[src/rtl/rvfi_liveness_pkg.sv]
// Shared types and helpers for the RVFI forward-progress checker.
package rvfi_liveness_pkg;

  typedef enum logic [1:0] {
    ST_IDLE   = 2'd0,
    ST_LIVE   = 2'd1,
    ST_HALTED = 2'd2,
    ST_WFI    = 2'd3
  } state_e;

  localparam logic [31:0] WFI_INSN = 32'h1050_0073;
  localparam int          MAX_NRET = 32;

  // Counts the set bits among the lowest nret bits of v.
  function automatic int popcount(input logic [MAX_NRET-1:0] v, input int nret);
    int n;
    n = 0;
    for (int i = 0; i < MAX_NRET; i++) begin
      if (i < nret && v[i]) n++;
    end
    return n;
  endfunction

endpackage

[src/rtl/rvfi_sat_counter.sv]
// Saturating accumulator with hold (freeze) and synchronous clear.
module rvfi_sat_counter #(
  parameter int WIDTH = 8
) (
  input  logic             clock,
  input  logic             reset,
  input  logic             clear_i,
  input  logic             freeze_i,
  input  logic [WIDTH-1:0] add_i,
  output logic [WIDTH-1:0] cnt_o
);

  logic [WIDTH-1:0] cnt_q, cnt_d;
  logic [WIDTH:0]   sum;

  // Freeze wins over clear so a halted or sleeping core cannot disturb the count.
  always_comb begin
    sum   = {1'b0, cnt_q} + {1'b0, add_i};
    cnt_d = cnt_q;
    if (freeze_i)     cnt_d = cnt_q;
    else if (clear_i) cnt_d = '0;
    else if (sum[WIDTH]) cnt_d = '1;
    else              cnt_d = sum[WIDTH-1:0];
  end

  always_ff @(posedge clock) begin
    if (reset) cnt_q <= '0;
    else       cnt_q <= cnt_d;
  end

  assign cnt_o = cnt_q;

endmodule

[src/rtl/rvfi_liveness_check.sv]
// Forward-progress checker on the RVFI retirement bus.
// Optional WFI tracking is enabled by defining RISCV_FORMAL_LIVENESS_WFI_EN.
//
// state  | meaning
// IDLE   | awaiting first retirement since reset
// LIVE   | retiring, MAX_STALL window enforced
// HALTED | halt retired, counters frozen until reset
// WFI    | sleeping after a WFI, stall timer held
module rvfi_liveness_check
  import rvfi_liveness_pkg::*;
#(
  parameter int NRET       = 1,
  parameter int ILEN       = 32,
  parameter int CNT_W      = 8,
  parameter int FIRST_MAX  = 32,
  parameter int MAX_STALL  = 16,
  parameter int MIN_RETIRE = 1,
  parameter int ALLOW_HALT = 0
) (
  input  logic                 clock,
  input  logic                 reset,
  input  logic                 trig,
  input  logic                 check,
  input  logic [NRET-1:0]      rvfi_valid,
  input  logic [NRET-1:0]      rvfi_halt,
  input  logic [NRET*ILEN-1:0] rvfi_insn,
  output logic [1:0]           state_o,
  output logic [CNT_W-1:0]     stall_cnt_o,
  output logic [CNT_W-1:0]     retire_cnt_o,
  output logic                 fail_o
);

  if (MAX_STALL >= (1 << CNT_W) || FIRST_MAX >= (1 << CNT_W) ||
      MIN_RETIRE > (1 << CNT_W) - 1) begin : g_bad_params
    $error("rvfi_liveness_check: limits do not fit in CNT_W bits");
  end

  state_e                state_q;
  logic                  fail_q;
  logic                  any_valid, halt_ret, wfi_seen, wfi_ret;
  logic                  stall_hit, check_hit, stall_freeze, retire_freeze;
  logic [MAX_NRET-1:0]   valid_ext;
  logic [CNT_W-1:0]      nret_add;
  logic [CNT_W:0]        stall_nxt;
  logic                  unused_ok;

  assign valid_ext = MAX_NRET'(rvfi_valid);
  assign nret_add  = CNT_W'(popcount(valid_ext, NRET));
  assign any_valid = |rvfi_valid;
  assign halt_ret  = (ALLOW_HALT != 0) && (|(rvfi_valid & rvfi_halt));

  always_comb begin
    wfi_seen = 1'b0;
    for (int c = 0; c < NRET; c++) begin
      if (rvfi_valid[c] && rvfi_insn[c*ILEN +: ILEN] == ILEN'(WFI_INSN)) wfi_seen = 1'b1;
    end
  end

`ifdef RISCV_FORMAL_LIVENESS_WFI_EN
  assign wfi_ret = wfi_seen;
`else
  assign wfi_ret = 1'b0;
`endif

  assign unused_ok = ^{trig, rvfi_halt, wfi_seen};

  assign retire_freeze = (state_q == ST_HALTED);
  assign stall_freeze  = retire_freeze || (state_q == ST_WFI && !any_valid);

  rvfi_sat_counter #(.WIDTH(CNT_W)) u_stall_cnt (
    .clock    (clock),
    .reset    (reset),
    .clear_i  (any_valid),
    .freeze_i (stall_freeze),
    .add_i    (CNT_W'(1)),
    .cnt_o    (stall_cnt_o)
  );

  rvfi_sat_counter #(.WIDTH(CNT_W)) u_retire_cnt (
    .clock    (clock),
    .reset    (reset),
    .clear_i  (1'b0),
    .freeze_i (retire_freeze),
    .add_i    (nret_add),
    .cnt_o    (retire_cnt_o)
  );

  // The stall limit trips on the same edge the stall counter reaches it.
  assign stall_nxt = {1'b0, stall_cnt_o} + (CNT_W+1)'(1);
  assign stall_hit = !any_valid &&
                     ((state_q == ST_IDLE && stall_nxt >= (CNT_W+1)'(FIRST_MAX)) ||
                      (state_q == ST_LIVE && stall_nxt >= (CNT_W+1)'(MAX_STALL)));
  assign check_hit = check && ({1'b0, retire_cnt_o} < (CNT_W+1)'(MIN_RETIRE));

  always_ff @(posedge clock) begin
    if (reset) begin
      state_q <= ST_IDLE;
      fail_q  <= 1'b0;
    end else begin
      if (stall_hit || check_hit) fail_q <= 1'b1;
      case (state_q)
        ST_IDLE: if (any_valid) state_q <= halt_ret ? ST_HALTED : ST_LIVE;
        ST_LIVE: begin
          if (halt_ret)     state_q <= ST_HALTED;
          else if (wfi_ret) state_q <= ST_WFI;
        end
        ST_WFI:  if (any_valid) state_q <= halt_ret ? ST_HALTED : ST_LIVE;
        default: state_q <= state_q;
      endcase
    end
  end

  assign state_o = state_q;
  assign fail_o  = fail_q;

`ifdef FORMAL
  always_ff @(posedge clock) begin
    if (!reset) begin
      assert (!fail_o);
      if (check) assert (retire_cnt_o >= CNT_W'(MIN_RETIRE));
      if (ALLOW_HALT == 0) assume (!(|(rvfi_valid & rvfi_halt)));
`ifndef RISCV_FORMAL_LIVENESS_WFI_EN
      assume (!wfi_seen);
      assert (state_q != ST_WFI);
`endif
    end
  end
`endif

endmodule

[config.mk]
export PLATFORM = ihp-sg13g2
export DESIGN_NAME = rvfi_liveness_check
export DESIGN_NICKNAME = d
export VERILOG_FILES = /design/src/rtl/rvfi_liveness_pkg.sv /design/src/rtl/rvfi_sat_counter.sv /design/src/rtl/rvfi_liveness_check.sv
export SDC_FILE = /design/constraint.sdc
export NUM_CORES = 1
export LEC_CHECK = 0
export ABC_AREA = 1
export ABC_CLOCK_PERIOD_IN_PS = 900
export BUFFER_PORTS_ARGS = -buffer_cell sg13g2_buf_4
export CAP_MARGIN = 30
export CORE_UTILIZATION = 35
export CTS_BUF_LIST = sg13g2_buf_4
export CTS_CLUSTER_DIAMETER = 30
export DETAILED_ROUTE_END_ITERATION = 7
export MAX_ROUTING_LAYER = Metal4
export PLACE_DENSITY = 0.73
export SLEW_MARGIN = 40
export SYNTH_ARGS = -nofsm -noshare
export SYNTH_HDL_FRONTEND = slang
export SYNTH_SLANG_ARGS = --single-unit
export TNS_END_PERCENT = 30
[constraint.sdc]
create_clock -name clock -period 0.9 [get_ports clock]
set_input_delay 0.09 -clock clock [delete_from_list [all_inputs] [get_ports clock]]
set_output_delay 0.09 -clock clock [all_outputs]
set_load 0.02 [all_outputs]
==> metrics.txt <==
result of the run finished, violations left; violated checks negative setup slack; final critical-path required period 0.943 ns; final worst setup slack -0.0426 ns; synthesis-to-layout area growth 45.5%; CP required 0.96 ns; critical path launch point type flip-flop; routed vias 734; height of the chip 101 um; detailed-routing iteration count for the pre-antenna-repair pass 5; post-route clock period utilization 105%; kind of end point of the critical path flip-flop; Critical-path top delay cell sg13g2_dfrbpq_2; DRT antenna net count 0; Pwr Density about 730 nW/um2; post-detailed-route DRC marker count 0; fraction of the yosys area taken by sequential cells 57.3%; CTS sink cnt 18; vias in the first global route 795; crit path max fanout 6; count of maximum capacitance violations 0; Final Instance Count excl. Fillers between 150 and 200; clock transition at the registers of the reported paths 0.04 ns; largest vdd supply drop 4.91 mV; Final HPWL DP 2280 um; fill count 261; unrepaired setup endpoints after global routing true; relative slew slack between 90% and 100%; clock root cell sg13g2_buf_4; cell breakdown of the critical path nand3_1 > nor2_2 > nand2_2 > nor2_2 > nand3_1 > buf_2 > a21oi_1; buffer depth of the longest clock path 2; max-fanout violation count 0; count of pins on the block boundary 57; Static Leakage 134 nW; worst r2r path cells 7; reg2reg setup slack -0.04 ns; number of DRC violations after detailed-routing iteration 0 19; Skew-Pair Late Insertion Delay 0.19 ns; type of the worst min-delay path primary input to flip-flop; IO Port Bufs 21; largest incremental delay on the critical path about 0.19 ns; startpoint of the most critical register-to-register path u_stall_cnt.cnt_o[0]; Final Setup Violations 12; synthesized instance count 93; total number of yosys warnings 1; Avg WL per Cell 19.0 um; clock buffer count from CTS 5; Hold Slack 0.122 ns; timing endpoint of the critical path u_stall_cnt.cnt_o[5]; total count of hold-check failures in the final report 0; placed instance count ~150; Initial Util 36.4%; ratio of cells with drive above 1 in the final layout between 20% and 30%; final sum of negative setup slack -0.217 ns; endpoint of the most critical register-to-register path u_stall_cnt.cnt_o[5]; tap cell count 0; Avg Inst Size Synth between 15 and 20 um2; total global routing track utilization ~6.3%; final weighted congestion in routability-driven placement 0.618; total number of nets in the final design ~190; number of synthesized register bits 18; synth unique cells 19; launch point of the worst path u_stall_cnt.cnt_o[0]; wire length of the first global-routing pass about 5000 um; Ant. Diodes 0; CTS tree done; Die Area 10300 um2; antenna violations before repair 0; Clock Skews around 0.0027 ns; Slew @ Worst Pin between 0.15 and 0.2 ns; largest net degree at the start of global routing 9; final WL 2990 um; class of the most critical setup path flip-flop to flip-flop; core area 4230 um2; Peak Freq 1060 MHz; total standard cell area after synthesis 1540 um2; drt via density between 4 and 5; total grt overflow 0; arrival time of data at the critical path endpoint 1.00 ns; max-slew violation total from the final report 0; H-tree levels 2; FP Rows 17; Die W 101 um
==> worst max-delay path: cells and delay by family (launching register included) <==
kind / cells / cell delay [ns]
AO/OA/AOI/OAI: 1 / 0.08
buffers and inverters: 1 / 0.12
flip-flops: 1 / 0.19
AND/OR/NAND/NOR: 5 / 0.43
==> how the worst min path moves through the flow <==
| stage | to | slack [ns] | cells after the start | from |
|---|---|---|---|---|
| after detailed placement | u_retire_cnt.cnt_o[6] | 0.31 | 4 | reset |
| final | u_retire_cnt.cnt_o[6] | 0.12 | 4 | reset |
| after floorplan | state_o[0] | 0.20 | 2 | rvfi_valid |
| after global routing | u_retire_cnt.cnt_o[6] | 0.12 | 4 | reset |
| after global placement | u_retire_cnt.cnt_o[6] | 0.31 | 4 | reset |
| after CTS | u_retire_cnt.cnt_o[6] | 0.11 | 4 | reset |
==> power breakdown <==
group / internal [mW] / switching, mW
logic: 0.0482 / 0.0634
registers: 1.11 / 0.00866
clock network: 0.214 / 0.191
total: 1.37 / 0.263
==> cells in the mapped netlist (all sizes together) <==
cell	instances	share of area, %
o21ai	6	3.5
nor4	1	0.71
xnor2	5	4.7
inv	9	3.2
nand2b	4	2.4
nand2	8	4.0
tielo	1	0.47
nor3	1	1.1
tiehi	1	0.47
buf	2	0.94
dfrbpq	18	57
nor2	12	5.9
xor2	1	0.94
a21oi	16	9.4
nor2b	1	0.83
nand3	6	3.5
and2	1	0.59
==> final cells by class <==
| class | instances | area [um2] | area share (%) |
|---|---|---|---|
| clock inverter | 3 | 16.3 | 0.729 |
| inverter | 9 | 56.2 | 2.51 |
| timing repair buffer | 41 | 461 | 20.6 |
| tie | 19 | 138 | 6.16 |
| sequential | 18 | 891 | 39.8 |
| multi-input combinational | 62 | 604 | 27.0 |
| clock buffer | 5 | 72.6 | 3.24 |
==> flip-flops by register name, summed over array words and instances, names as in the netlist <==
name,count
state_o,1
u_stall_cnt.cnt_o,8
u_retire_cnt.cnt_o,8
fail_o,1
==> per-stage QoR <==
stage	instance area, um2	power [mW]	worst slack (ns)	util (%)
global placement	2100	1.23	0.00443	49.7
floorplan	1670	1.18	-0.161	-
CTS	2210	1.65	-0.0205	52.3
detailed placement	2100	1.24	-0.0172	49.7
global route	2240	1.71	-0.164	53.0
finish	2240	1.63	-0.0426	53.0
==> cells by family (layout without fill, tap and decap cells) <==
group	Yosys count	count (layout)	synth area share, %
buffers and inverters	11	58	4.13
AND/OR/NAND/NOR	34	34	19.0
flip-flops	18	18	57.3
XOR/XNOR	6	6	5.66
AO/OA/AOI/OAI	22	22	13.0
other	2	19	0.943
==> timing repair <==
action / CTS / global route
pin swaps: 1 / 1
setup endpoints to repair: 14 / 17
hold endpoints to repair: 0 / 0
hold buffers: 0 / 0
resized for setup: 1 / 9
setup buffers: 2 / 0
==> layer usage <==
layer | wire (um) | global-route usage, % | up-vias
Metal5 | 0 | - | -
Metal4 | 24 | 0.142 | 0
Metal3 | 1200 | 6.57 | 4
Metal2 | 1760 | 12.0 | 306
Metal1 | - | - | 424
==> cells in the final DEF, fill, tap and decap left out, drive strengths merged <==
master,netlist,layout
buf,2,46
tiehi,1,18
dfrbpq,18,18
a21oi,16,16
inv,9,12
nor2,12,12
nand2,8,8
nand3,6,6
o21ai,6,6
xnor2,5,5
nand2b,4,4
nor3,1,1
nor2b,1,1
xor2,1,1
and2,1,1
nor4,1,1
tielo,1,1
(Power assumes the default switching activity.)
